[config.mk]
export PLATFORM = asap7
export DESIGN_NAME = tile_sched
export DESIGN_NICKNAME = d
export VERILOG_FILES = /design/src/rtl/tile_sched.sv
export SDC_FILE = /design/constraint.sdc
export NUM_CORES = 2
export LEC_CHECK = 0
export ABC_AREA = 1
export CORE_ASPECT_RATIO = 0.7
export CORE_MARGIN = 1
export CORE_UTILIZATION = 30
export CORNER = TC
export DETAILED_ROUTE_END_ITERATION = 6
export DONT_BUFFER_PORTS = 1
export SYNTH_ARGS = -nofsm -noshare
export SYNTH_HDL_FRONTEND = slang
export SYNTH_SLANG_ARGS = --single-unit
[constraint.sdc]
# times in ps, capacitances in fF
create_clock -name clk -period 2060 [get_ports clk]
set_input_delay 515 -clock clk [delete_from_list [all_inputs] [get_ports clk]]
set_output_delay 515 -clock clk [all_outputs]
set_load 1 [all_outputs]
[src/rtl/tile_sched.sv]
// tile_sched: issues the GRID x GRID overlapping detection tiles of one frame, counts
// completions, then enables the merge stage. Define TILE_WDOG_EN to add the watchdog/ERR state.
module tile_sched #(
  parameter int unsigned GRID        = 6,
`ifdef TILE_WDOG_EN
  parameter int unsigned WDOG_CYCLES = 1000000,
`endif
  parameter int unsigned MAX_OUT     = 8
) (
  input  logic        clk,
  input  logic        reset,
  input  logic [31:0] size,
  input  logic        frame_start,
  output logic        tile_valid,
  input  logic        tile_ready,
  output logic [5:0]  tile_id,
  output logic [31:0] tile_x,
  output logic [31:0] tile_y,
  output logic [31:0] tile_base,
  output logic [31:0] tile_len,
  input  logic        done_valid,
  output logic        merge_en,
  input  logic        merge_done,
  output logic        busy,
  output logic        frame_done,
`ifdef TILE_WDOG_EN
  output logic        wdog_err,
`endif
  output logic        cfg_err,
  output logic        proto_err
);

  localparam int unsigned   NTILES  = GRID * GRID;
  localparam int            CW      = $clog2(NTILES + 1);
  localparam int            OW      = 7;
  localparam logic [CW-1:0] N_LAST  = CW'(NTILES);
  localparam logic [OW-1:0] OUT_MAX = OW'(MAX_OUT);
  localparam logic [5:0]    GX_LAST = 6'(GRID - 1);

  typedef enum logic [2:0] {
    S_IDLE, S_CALC, S_DISPATCH, S_WAIT, S_MERGE,
`ifdef TILE_WDOG_EN
    S_ERR,
`endif
    S_DONE
  } state_t;

  state_t        state;
  logic [31:0]   size_q, unit_q, row_step, row_base;
  logic [5:0]    gx;
  logic [CW-1:0] issued, completed, issued_nxt, completed_nxt;
  logic [OW-1:0] outstanding, outstanding_nxt;
  logic          accept, counting, done_ok, valid_nxt;

  // NOTE: every always_comb output is assigned on every path, so no latches are inferred.
  always_comb begin
    accept          = tile_valid && tile_ready;
    counting        = (state == S_DISPATCH) || (state == S_WAIT);
    done_ok         = counting && done_valid && (outstanding != '0);
    issued_nxt      = issued + CW'(accept);
    completed_nxt   = completed + CW'(done_ok);
    outstanding_nxt = outstanding + OW'(accept) - OW'(done_ok);
    valid_nxt       = (issued_nxt < N_LAST) && (outstanding_nxt < OUT_MAX);
  end

`ifdef TILE_WDOG_EN
  logic [31:0] wdog_cnt, wdog_nxt;
  logic        wdog_active, wdog_trip;

  always_comb begin
    wdog_active = (state == S_DISPATCH) || (state == S_WAIT) || (state == S_MERGE);
    wdog_nxt    = (done_valid || merge_done) ? '0 : wdog_cnt + 32'd1;
    wdog_trip   = wdog_active && (wdog_nxt == WDOG_CYCLES);
  end
`endif

  // NOTE: state is updated with <= only, so every branch reads pre-edge values.
  always_ff @(posedge clk or posedge reset) begin
    if (reset) begin
      state       <= S_IDLE;
      size_q      <= '0;
      unit_q      <= '0;
      row_step    <= '0;
      row_base    <= '0;
      gx          <= '0;
      issued      <= '0;
      completed   <= '0;
      outstanding <= '0;
      tile_valid  <= 1'b0;
      tile_id     <= '0;
      tile_x      <= '0;
      tile_y      <= '0;
      tile_base   <= '0;
      tile_len    <= '0;
      merge_en    <= 1'b0;
      busy        <= 1'b0;
      frame_done  <= 1'b0;
      cfg_err     <= 1'b0;
      proto_err   <= 1'b0;
`ifdef TILE_WDOG_EN
      wdog_cnt    <= '0;
      wdog_err    <= 1'b0;
`endif
    end else begin
      frame_done <= 1'b0;
      if (done_valid && !done_ok) proto_err <= 1'b1;

      case (state)
        S_IDLE: if (frame_start) begin
          size_q    <= size;
          unit_q    <= size >> 3;
          cfg_err   <= 1'b0;
          proto_err <= done_valid;
          busy      <= 1'b1;
          state     <= S_CALC;
        end
        S_CALC: if (unit_q == '0) begin
          cfg_err    <= 1'b1;
          frame_done <= 1'b1;
          busy       <= 1'b0;
          state      <= S_IDLE;
        end else begin
          // Row stride is precomputed so the dispatch loop needs only adders.
          row_step    <= unit_q * size_q;
          row_base    <= '0;
          gx          <= '0;
          issued      <= '0;
          completed   <= '0;
          outstanding <= '0;
          tile_id     <= '0;
          tile_x      <= '0;
          tile_y      <= '0;
          tile_base   <= '0;
          tile_len    <= (unit_q << 1) + unit_q;
          tile_valid  <= 1'b1;
          state       <= S_DISPATCH;
        end
        S_DISPATCH: begin
          issued      <= issued_nxt;
          completed   <= completed_nxt;
          outstanding <= outstanding_nxt;
          tile_valid  <= valid_nxt;
          if (accept) begin
            tile_id <= tile_id + 6'd1;
            if (gx == GX_LAST) begin
              gx        <= '0;
              tile_x    <= '0;
              tile_y    <= tile_y + unit_q;
              row_base  <= row_base + row_step;
              tile_base <= row_base + row_step;
            end else begin
              gx        <= gx + 6'd1;
              tile_x    <= tile_x + unit_q;
              tile_base <= tile_base + unit_q;
            end
          end
          if (issued_nxt == N_LAST) state <= S_WAIT;
        end
        S_WAIT: begin
          completed   <= completed_nxt;
          outstanding <= outstanding_nxt;
          if (completed_nxt == N_LAST) state <= S_MERGE;
        end
        // merge_done only counts once the enable is actually visible to the merger.
        S_MERGE: if (merge_en && merge_done) begin
          merge_en   <= 1'b0;
          frame_done <= 1'b1;
          state      <= S_DONE;
        end else begin
          merge_en <= 1'b1;
        end
        S_DONE: begin
          busy  <= 1'b0;
          state <= S_IDLE;
        end
`ifdef TILE_WDOG_EN
        S_ERR: begin
          tile_valid <= 1'b0;
          merge_en   <= 1'b0;
        end
`endif
        default: state <= S_IDLE;
      endcase

`ifdef TILE_WDOG_EN
      if (state == S_CALC) wdog_cnt <= '0;
      else if (wdog_active) wdog_cnt <= wdog_nxt;
      if (wdog_trip) begin
        state      <= S_ERR;
        tile_valid <= 1'b0;
        merge_en   <= 1'b0;
        wdog_err   <= 1'b1;
      end
`endif
    end
  end

endmodule

[asap7_excerpts/config.mk]
# From asap7/config.mk (excerpt)
# The design's config.mk overrides what is set with ?=.
export DONT_USE_CELLS          = *x1p*_ASAP7* *xp*_ASAP7*
export DONT_USE_CELLS          += SDF* ICG*
export MIN_ROUTING_LAYER       ?= M2
export MIN_CLK_ROUTING_LAYER   ?= M4
export MAX_ROUTING_LAYER       ?= M7
[asap7_excerpts/tech.lef]
# From asap7/lef/asap7_tech_1x_201209.lef (excerpt)
LAYER M1
  TYPE ROUTING ;
  DIRECTION VERTICAL ;
  PITCH 0.036 ;
  WIDTH 0.018 ;
END M1
LAYER M2
  TYPE ROUTING ;
  DIRECTION HORIZONTAL ;
  WIDTH 0.018 ;
  PITCH 0.045 0.036 ;
END M2
LAYER M3
  TYPE ROUTING ;
  DIRECTION VERTICAL ;
  PITCH 0.036 ;
  WIDTH 0.018 ;
END M3
LAYER M4
  TYPE ROUTING ;
  DIRECTION HORIZONTAL ;
  PITCH 0.048 ;
  WIDTH 0.024 ;
END M4
LAYER M5
  TYPE ROUTING ;
  DIRECTION VERTICAL ;
  PITCH 0.048 ;
  WIDTH 0.024 ;
END M5
LAYER M6
  TYPE ROUTING ;
  DIRECTION HORIZONTAL ;
  PITCH 0.064 ;
  WIDTH 0.032 ;
END M6
LAYER M7
  TYPE ROUTING ;
  DIRECTION VERTICAL ;
  PITCH 0.064 ;
  WIDTH 0.032 ;
  TYPE ROUTING ;
  DIRECTION VERTICAL ;
END M7
# From asap7/lef/asap7sc7p5t_28_R_1x_220121a.lef (excerpt)
SITE asap7sc7p5t
  CLASS CORE ;
  SIZE 0.054 BY 0.270 ;
END asap7sc7p5t
[asap7_excerpts/setRC.tcl]
# From asap7/setRC.tcl (excerpt)
# Resistance in kohm and capacitance in fF, per um of wire. Final timing uses extracted values instead.
set_layer_rc -layer M2 -resistance 4.62311E-02 -capacitance 1.84542E-01
set_layer_rc -layer M3 -resistance 3.63251E-02 -capacitance 1.53955E-01
set_layer_rc -layer M4 -resistance 2.03083E-02 -capacitance 1.89434E-01
set_layer_rc -layer M5 -resistance 1.93005E-02 -capacitance 1.71593E-01
set_layer_rc -layer M6 -resistance 1.18619E-02 -capacitance 1.76146E-01
set_layer_rc -layer M7 -resistance 1.25311E-02 -capacitance 1.47030E-01
set_wire_rc -signal -resistance 3.23151E-02 -capacitance 1.73323E-01
set_wire_rc -clock -resistance 5.13971E-02 -capacitance 1.44549E-01
[asap7_excerpts/cells.lib]
/* Parts of the Liberty data used for synthesis and timing (excerpt, values as in the source).
   Cells: for some kinds of gate, the type with the most total area after synthesis. Some cells of
   the worst setup path after synthesis are included. Some of that path's arcs have their delay
   table, with only the index points near the path's slews and loads. Where several tables fit an
   arc's edges, the slowest sets its delay; tables that set no delay on this path are left out.
   Further tables are examples, with their first few index points only. All files have the units and
   conditions of the first. Everything else is left out. */
/* asap7/lib/NLDM/asap7sc7p5t_INVBUF_RVT_TT_nldm_220122.lib.gz */
library (asap7sc7p5t_INVBUF_RVT_TT_nldm_211120) {
  delay_model : table_lookup;
  capacitive_load_unit (1,ff);
  leakage_power_unit : "1pW";
  time_unit : "1ps";
  voltage_unit : "1V";
  nom_temperature : 25;
  nom_voltage : 0.7;
  operating_conditions (PVT_0P7V_25C) {
    process : 1;
    temperature : 25;
    voltage : 0.7;
  }
  lu_table_template (delay_template_7x7_x1) {
    variable_1 : input_net_transition;
    variable_2 : total_output_net_capacitance;
  }
  cell (BUFx3_ASAP7_75t_R) {
    area : 0.08748;
    pin (Y) {
      direction : output;
      function : "A";
      timing () {
        related_pin : "A";
        timing_sense : positive_unate;
        timing_type : combinational;
        cell_rise (delay_template_7x7_x1) {
          index_1 ("10, 20, 40");
          index_2 ("5.76, 11.52");
          values ( \
            "23.7218, 31.6066", \
            "26.961, 34.7612", \
            "32.3295, 40.228" \
          );
        }
      }
    }
    pin (A) {
      direction : input;
      capacitance : 0.62959;
    }
  }
  cell (INVx1_ASAP7_75t_R) {
    area : 0.04374;
    pin (Y) {
      direction : output;
      function : "!A";
      timing () {
        related_pin : "A";
        timing_sense : negative_unate;
        timing_type : combinational;
        cell_rise (delay_template_7x7_x1) {
          index_1 ("5, 10, 20, 40, 80");
          index_2 ("1.44, 2.88");
          values ( \
            "9.84125, 15.5755", \
            "11.6159, 17.3129", \
            "15.2686, 21.1646", \
            "20.6986, 28.2361", \
            "28.1233, 38.7407" \
          );
        }
      }
    }
    pin (A) {
      direction : input;
      capacitance : 0.619928;
    }
  }
}
/* asap7/lib/NLDM/asap7sc7p5t_OA_RVT_TT_nldm_211120.lib.gz */
library (asap7sc7p5t_OA_RVT_TT_nldm_211120) {
  lu_table_template (delay_template_7x7_x1) {
    variable_1 : input_net_transition;
    variable_2 : total_output_net_capacitance;
  }
  cell (OAI21x1_ASAP7_75t_R) {
    area : 0.11664;
    pin (Y) {
      direction : output;
      function : "(!A1 * !A2) + (!B)";
      timing () {
        related_pin : "B";
        timing_sense : negative_unate;
        timing_type : combinational;
        when : "(!A1 * A2)";
        cell_fall (delay_template_7x7_x1) {
          index_1 ("20, 40, 80");
          index_2 ("0.72, 1.44, 2.88");
          values ( \
            "12.418, 15.0063, 19.373", \
            "15.9785, 19.4435, 25.0625", \
            "20.6534, 25.3402, 32.9824" \
          );
        }
      }
    }
    pin (A1) {
      direction : input;
      capacitance : 1.1124;
    }
    pin (A2) {
      direction : input;
      capacitance : 0.952497;
    }
    pin (B) {
      direction : input;
      capacitance : 1.25069;
    }
  }
}
/* asap7/lib/NLDM/asap7sc7p5t_SEQ_RVT_TT_nldm_220123.lib */
library (asap7sc7p5t_SEQ_RVT_TT_nldm_220123) {
  power_lut_template (passive_power_template_7x1) {
    variable_1 : input_transition_time;
  }
  cell (DFFASRHQNx1_ASAP7_75t_R) {
    area : 0.37908;
    leakage_power () {
      value : 288.555;
    }
    pin (QN) {
      direction : output;
      function : "IQN";
    }
    pin (CLK) {
      direction : input;
      capacitance : 0.462899;
      internal_power () {
        when : "(!D * !RESETN * !SETN * !QN)";
        rise_power (passive_power_template_7x1) {
          index_1 ("5, 10");
          values ( \
            "0.267014, 0.264108" \
          );
        }
      }
    }
    pin (D) {
      direction : input;
      capacitance : 0.561679;
    }
    pin (RESETN) {
      direction : input;
      capacitance : 0.73979;
    }
    pin (SETN) {
      direction : input;
      capacitance : 1.07945;
    }
    ff (IQN,IQNN) {
      clear : "!SETN";
      clocked_on : "CLK";
      next_state : "!D";
      preset : "!RESETN";
    }
  }
}
/* asap7/lib/NLDM/asap7sc7p5t_SIMPLE_RVT_TT_nldm_211120.lib.gz */
library (asap7sc7p5t_SIMPLE_RVT_TT_nldm_211120) {
  lu_table_template (delay_template_7x7_x1) {
    variable_1 : input_net_transition;
    variable_2 : total_output_net_capacitance;
  }
  cell (FAx1_ASAP7_75t_R) {
    area : 0.20412;
    leakage_power () {
      value : 212.189;
    }
    pin (CON) {
      direction : output;
      function : "(!A * !B) + (!A * !CI) + (!B * !CI)";
      timing () {
        related_pin : "A";
        timing_sense : negative_unate;
        timing_type : combinational;
        when : "(B * !CI)";
        cell_rise (delay_template_7x7_x1) {
          index_1 ("20, 40, 80, 160");
          index_2 ("0.72, 1.44, 2.88");
          values ( \
            "23.9436, 29.6903, 41.0582", \
            "29.1153, 35.0914, 46.5197", \
            "36.5732, 43.8283, 56.6794", \
            "46.9623, 56.0466, 71.9696" \
          );
        }
      }
    }
    pin (SN) {
      direction : output;
      function : "(A * B * !CI) + (A * !B * CI) + (!A * B * CI) + (!A * !B * !CI)";
    }
    pin (A) {
      direction : input;
      capacitance : 1.82696;
    }
    pin (B) {
      direction : input;
      capacitance : 1.99671;
    }
    pin (CI) {
      direction : input;
      capacitance : 1.49446;
    }
  }
  cell (NOR2x1_ASAP7_75t_R) {
    area : 0.08748;
    leakage_power () {
      value : 82.0628;
    }
    pin (Y) {
      direction : output;
      function : "(!A * !B)";
    }
    pin (A) {
      direction : input;
      capacitance : 1.00136;
    }
    pin (B) {
      direction : input;
      capacitance : 1.01718;
    }
  }
  cell (XOR2x2_ASAP7_75t_R) {
    area : 0.16038;
    leakage_power () {
      value : 239.295;
    }
    pin (Y) {
      direction : output;
      function : "(A * !B) + (!A * B)";
    }
    pin (A) {
      direction : input;
      capacitance : 0.920837;
    }
    pin (B) {
      direction : input;
      capacitance : 0.972031;
    }
  }
}
# --- Cells and area after synthesis, for the excerpt's cell types ---
synth_cells_by_type:
  columns: ["cell", "n", "area_um2"]
  rows:
  - ["DFFASRHQNx1", 263, 99.698]
  - ["XOR2x2", 450, 72.171]
  - ["FAx1", 268, 54.704]
  - ["NOR2x1", 555, 48.551]
  - ["INVx1", 789, 34.511]
  - ["OAI21x1", 100, 11.664]
  - ["BUFx3", 18, 1.575]
  - ["types not in the excerpt (41)", 1599, 160.132]
  - ["all cells", 4042, 483.006]

# --- Cell delays on the worst setup path before layout ---
# OpenSTA, ideal clock, no wires.
synth_path_start:
  path_kind: "reg2reg"
  launch_clock_arrival_ps: 0.0
synth_arcs:
  columns: ["cell", "pins", "edge_in_out", "input_slew_ps", "load_fF", "cell_delay_ps"]
  rows:
  - ["DFFASRHQNx1", "CLK to QN", "rise to rise", 0.0, 2.21, 59.3]
  - ["BUFx3", "A to Y", "rise to rise", 33.3, 8.46, 34.2]
  - ["BUFx2", "A to Y", "rise to rise", 29.1, 9.26, 41.1]
  - ["BUFx2", "A to Y", "rise to rise", 44.2, 9.44, 45.3]
  - ["NOR2x1", "A to Y", "rise to fall", 45.2, 2.00, 25.4]
  - ["FAx1", "B to SN", "fall to rise", 26.6, 2.98, 80.3]
  - ["FAx1", "CI to SN", "rise to fall", 92.4, 1.83, 83.2]
  - ["FAx1", "A to SN", "fall to fall", 59.1, 1.83, 72.9]
  - ["FAx1", "A to SN", "fall to fall", 53.0, 1.49, 65.1]
  - ["FAx1", "CI to CON", "fall to rise", 47.4, 0.97, 33.4]
  - ["FAx1", "CON to SN", "rise to fall", 45.9, 0.62, 18.4]
  - ["INVx1", "A to Y", "fall to rise", 32.5, 1.82, 20.5]
  - ["[... 2 more ...]", null, null, null, null, null]
  - ["FAx1", "A to CON", "fall to rise", 52.1, 0.84, 32.4]
  - ["XOR2x2", "A to Y", "rise to fall", 42.1, 0.92, 33.7]
  - ["XOR2x2", "A to Y", "fall to fall", 10.5, 0.96, 26.5]
  - ["XOR2x2", "B to Y", "fall to rise", 10.4, 0.84, 32.8]
  - ["XOR2x2", "A to Y", "rise to fall", 10.2, 0.92, 26.7]
  - ["XOR2x2", "A to Y", "fall to rise", 10.2, 0.97, 32.6]
  - ["XNOR2x2", "A to Y", "rise to fall", 10.7, 1.57, 36.0]
  - ["INVx1", "A to Y", "fall to rise", 12.5, 2.43, 16.5]
  - ["OAI21x1", "B to Y", "rise to fall", 24.2, 1.77, 17.0]
  - ["NAND3x1", "C to Y", "fall to rise", 19.6, 0.99, 20.7]
  - ["NAND2x1", "B to Y", "rise to fall", 22.9, 0.95, 11.6]
  - ["OAI21x1", "A2 to Y", "fall to rise", 13.2, 0.56, 11.8]
synth_capture:
  arrival_time_ps: 1012.6
  required_time_ps: 2033.7
  path_slack_ps: 1021.2

==> impl_summary.log <==
[metrics] gr usage total: 9.18%
[metrics] TritonCTS Sinks: 263
[metrics] Worst Skew: 10.6 ps
[metrics] endpoint arrival time on the critical path: 1322 ps
[metrics] origin of the worst setup path: size_q[6]
[metrics] Stages on worst setup path: 28
[metrics] number of iterations in the first detailed-routing pass: 6
[metrics] CP required: 2115 ps
[metrics] Antenna Nets Post-Route: 0
[metrics] DIE HEIGHT: 35.6 µm
[metrics] final number of max-transition violations: 0
[metrics] via count: 36.1k
[metrics] depth of the CTS H-tree: 1
[metrics] initial core utilization: 30.1%
[metrics] global-route wire length before repair: 19900 µm
[metrics] area growth from synthesis to final layout: 4.29%
[metrics] summed negative setup slack over all endpoints: 0 ps
[metrics] DRC violations left: 0
[metrics] Routed M3 length: 6250 µm
[metrics] fraction of final layout cells with drive strength greater than 1: 24.5%
[metrics] cell with the most instances on the worst path: XOR2x2
[metrics] kind of capture point of the worst setup path: flop
[metrics] Period Utilization, post-route: 61.5%
[metrics] largest fanout of any net on the critical path: 29
[metrics] unrepaired setup endpoints after global routing: false
[metrics] number of library cell types mapped by synthesis: 48
[metrics] worst-case reg-to-reg path depth: 28
[metrics] slew at the pin closest to its max-slew limit: 237 ps
[metrics] sequential-to-total area share from yosys stat: 20.6%
[metrics] diodes inserted: 0
[metrics] uppermost routed layer: M6
[metrics] worst flop-to-flop path endpoint: row_step[31]
[metrics] final critical-path required period: 1268 ps
[metrics] maximum clock rate: 789 MHz
[metrics] last weighted congestion value of the routability-driven placer: 0.603
[metrics] clk root buf: BUFx16f
[metrics] number of DRC markers after the initial detailed-route iteration: 954
[metrics] number of buffer cells added on primary ports: 0
[metrics] WL M4: 2030 µm
[metrics] count of fill cells added during filler insertion: 7331
[metrics] Mean Syn Cell Area: 0.119 µm²
[metrics] Setup violations, final: 0
[metrics] total buffers and inverters traversed by the critical path: 5
[metrics] number of endpoints with negative hold slack in the final report: 0
[metrics] commonest register cell after synthesis: DFFASRHQNx1
[metrics] routed wire length per instance: 3.09 µm
[metrics] dpl hpwl: 10900 µm
[metrics] clock tree from TritonCTS: built
[metrics] CTS Hold Buffers Added: 0
[metrics] worst skew pair latency: 84 ps
[metrics] worst-path cell with the longest stage delay: INVx2
[metrics] sort of element at the start of the critical path: flop
[metrics] deepest clock path buffer count: 3
[metrics] number of nets in the layout: 4501
[metrics] asr flop ratio synth: 100%
[metrics] post-synthesis instance area: 483 µm²
[metrics] post-CTS clock slew at the launch and capture registers of the worst setup and hold paths: 18 ps
[metrics] number of gates given a new drive strength after cts: 0
[metrics] Hold Crit Class: flop to flop
[metrics] kind of critical path: flop to flop
[metrics] remaining max-slew budget at the tightest pin: 25.9%
[metrics] flops & latches, synth: 263
[metrics] Core Region: 1600 µm²
[metrics] startpoint of the worst register-to-register path: size_q[6]
[metrics] Largest stage delay, worst path: 89 ps
[metrics] pin count of the biggest net entering global routing: 61
[metrics] vias in the first global route: 31.2k
[metrics] area of the die: 1780 µm²
[metrics] total I/O pin count: 178
[metrics] cts bufs inserted: 17
[metrics] total detailed-routing wirelength: 14000 µm
[metrics] gate count of the mapped netlist: 4042
[metrics] M2 WL: 5180 µm
[metrics] Chip Width: 50.0 µm
[metrics] floorplan row count: 124
[metrics] setup slack of the most critical reg-to-reg path: 792 ps
[metrics] GR Overflow Total: 0
[metrics] cell family contributing the most delay on the critical path: XOR/XNOR gates
[metrics] total setup buffers inserted after CTS: 0
[metrics] outcome: finished, final reports clean
[metrics] number of synthesis warnings: 1
[metrics] end of the critical path: row_step[31]
[metrics] number of max-cap violations: 0
[metrics] vias per cell: 7.99
-- worst register-to-register path, delay by kind of cell (launching register included) --
kind / cells / stage delay, ps
buf+inv: 5 / 271
compound gates: 2 / 30
flops: 1 / 56
fa+ha+maj: 5 / 311
xor+xnor: 11 / 371
simple gates: 5 / 203
-- how the worst min path moves through the flow --
| stage | from | endpoint | cells past startpoint |
|---|---|---|---|
| after floorplan | tile_len[12] | tile_len[12] | 1 |
| after global placement | tile_y[2] | tile_y[2] | 1 |
| after detailed placement | tile_y[2] | tile_y[2] | 1 |
| after CTS | tile_y[2] | tile_y[2] | 1 |
| after global routing | row_step[1] | row_step[1] | 1 |
| final | tile_len[9] | tile_len[9] | 1 |
-- per-layer routing --
layer  up-vias  GRT usage [%]
M5          18           1.70
M1       12100              -
M3        2856           17.3
M7           -              0
M4         301           3.79
M6           0          0.247
M2       20800           22.2
-- through the flow --
stage / utilization, % / area, µm² / worst slack, ps / std cells / hold slack (ps)
after global placement: 30.8 / 494 / 843 / 4487 / 56.3
after detailed placement: 30.8 / 494 / 831 / 4487 / 56.4
after floorplan: - / 494 / 819 / 4304 / 54.8
after global routing: 31.4 / 504 / 756 / 4517 / 57.4
final: 31.4 / 504 / 792 / 4517 / 55.8
after CTS: 31.4 / 504 / 825 / 4517 / 56.1
-- kinds of logic (layout without fill, tap and decap cells) --
group / count (synthesis) / count (layout) / share of synthesized area (%)
AO/OA/AOI/OAI: 827 / 827 / 18.4
adder cells (fa/ha/maj): 296 / 296 / 12.1
flip-flops: 263 / 263 / 20.6
XOR/XNOR: 524 / 524 / 17.4
buffers and inverters: 978 / 880 / 10.1
other: 2 / 264 / 0.0181
AND/OR/NAND/NOR: 1152 / 1152 / 21.3
-- Yosys cell counts (52+ instances only) --
| cell | count | area [µm²] |
|---|---|---|
| AND2x2 | 269 | 23.5 |
| AND3x1 | 94 | 8.22 |
| AO21x1 | 319 | 27.9 |
| AO32x1 | 134 | 15.6 |
| AOI21x1 | 79 | 9.21 |
| BUFx2 | 154 | 11.2 |
| DFFASRHQNx1 | 263 | 99.7 |
| FAx1 | 268 | 54.7 |
| INVx1 | 789 | 34.5 |
| NAND2x1 | 127 | 11.1 |
| NOR2x1 | 555 | 48.6 |
| OA21x2 | 80 | 8.16 |
| OAI21x1 | 100 | 11.7 |
| OR3x1 | 52 | 4.55 |
| XNOR2x2 | 67 | 10.7 |
| XOR2x2 | 450 | 72.2 |
-- area by class of cell --
| class | count | area [µm²] | area share [%] |
|---|---|---|---|
| inverter | 799 | 35.2 | 6.99 |
| tie | 264 | 11.5 | 2.29 |
| multi-input combinational | 2799 | 334 | 66.4 |
| sequential | 263 | 99.7 | 19.8 |
| clock buffer | 24 | 8.30 | 1.65 |
| clock inverter | 6 | 1.02 | 0.203 |
| timing repair buffer | 51 | 4.52 | 0.897 |
| tap | 311 | 9.07 | 1.80 |
-- sequential cells by signal, indices dropped and copies added, names as in the netlist, 7 cells and up --
register,cells
tile_len,31
row_base,32
tile_y,32
size_q,32
outstanding,7
row_step,32
tile_x,32
tile_base,32
-- cells in the final DEF (no fill, tap or decap), types with 3 or more instances in the layout --
cell type / instances
XNOR2x2: 67
BUFx8: 3
NOR3x1: 6
AO221x1: 34
AOI21x1: 79
BUFx10: 3
AO21x1: 319
AO32x1: 134
AND3x1: 94
OR2x2: 21
FAx1: 268
INVx4: 3
OAI21x1: 100
MAJx2: 28
NOR2x2: 5
AOI211x1: 5
AND4x1: 3
XOR2x2: 450
AND2x2: 269
AOI22x1: 13
OA21x2: 80
BUFx16f: 3
NOR2x1: 555
XOR2x1: 6
AO22x1: 32
INVx1: 786
TIEHIx1: 263
OR3x1: 52
BUFx3: 50
NAND3x1: 10
DFFASRHQNx1: 263
OA211x2: 7
INVx2: 11
OAI22x1: 17
NAND2x1: 127
BUFx24: 14
Power is not shown: default switching activity piles up to over one toggle a cycle in this logic, so the estimate is an artifact.
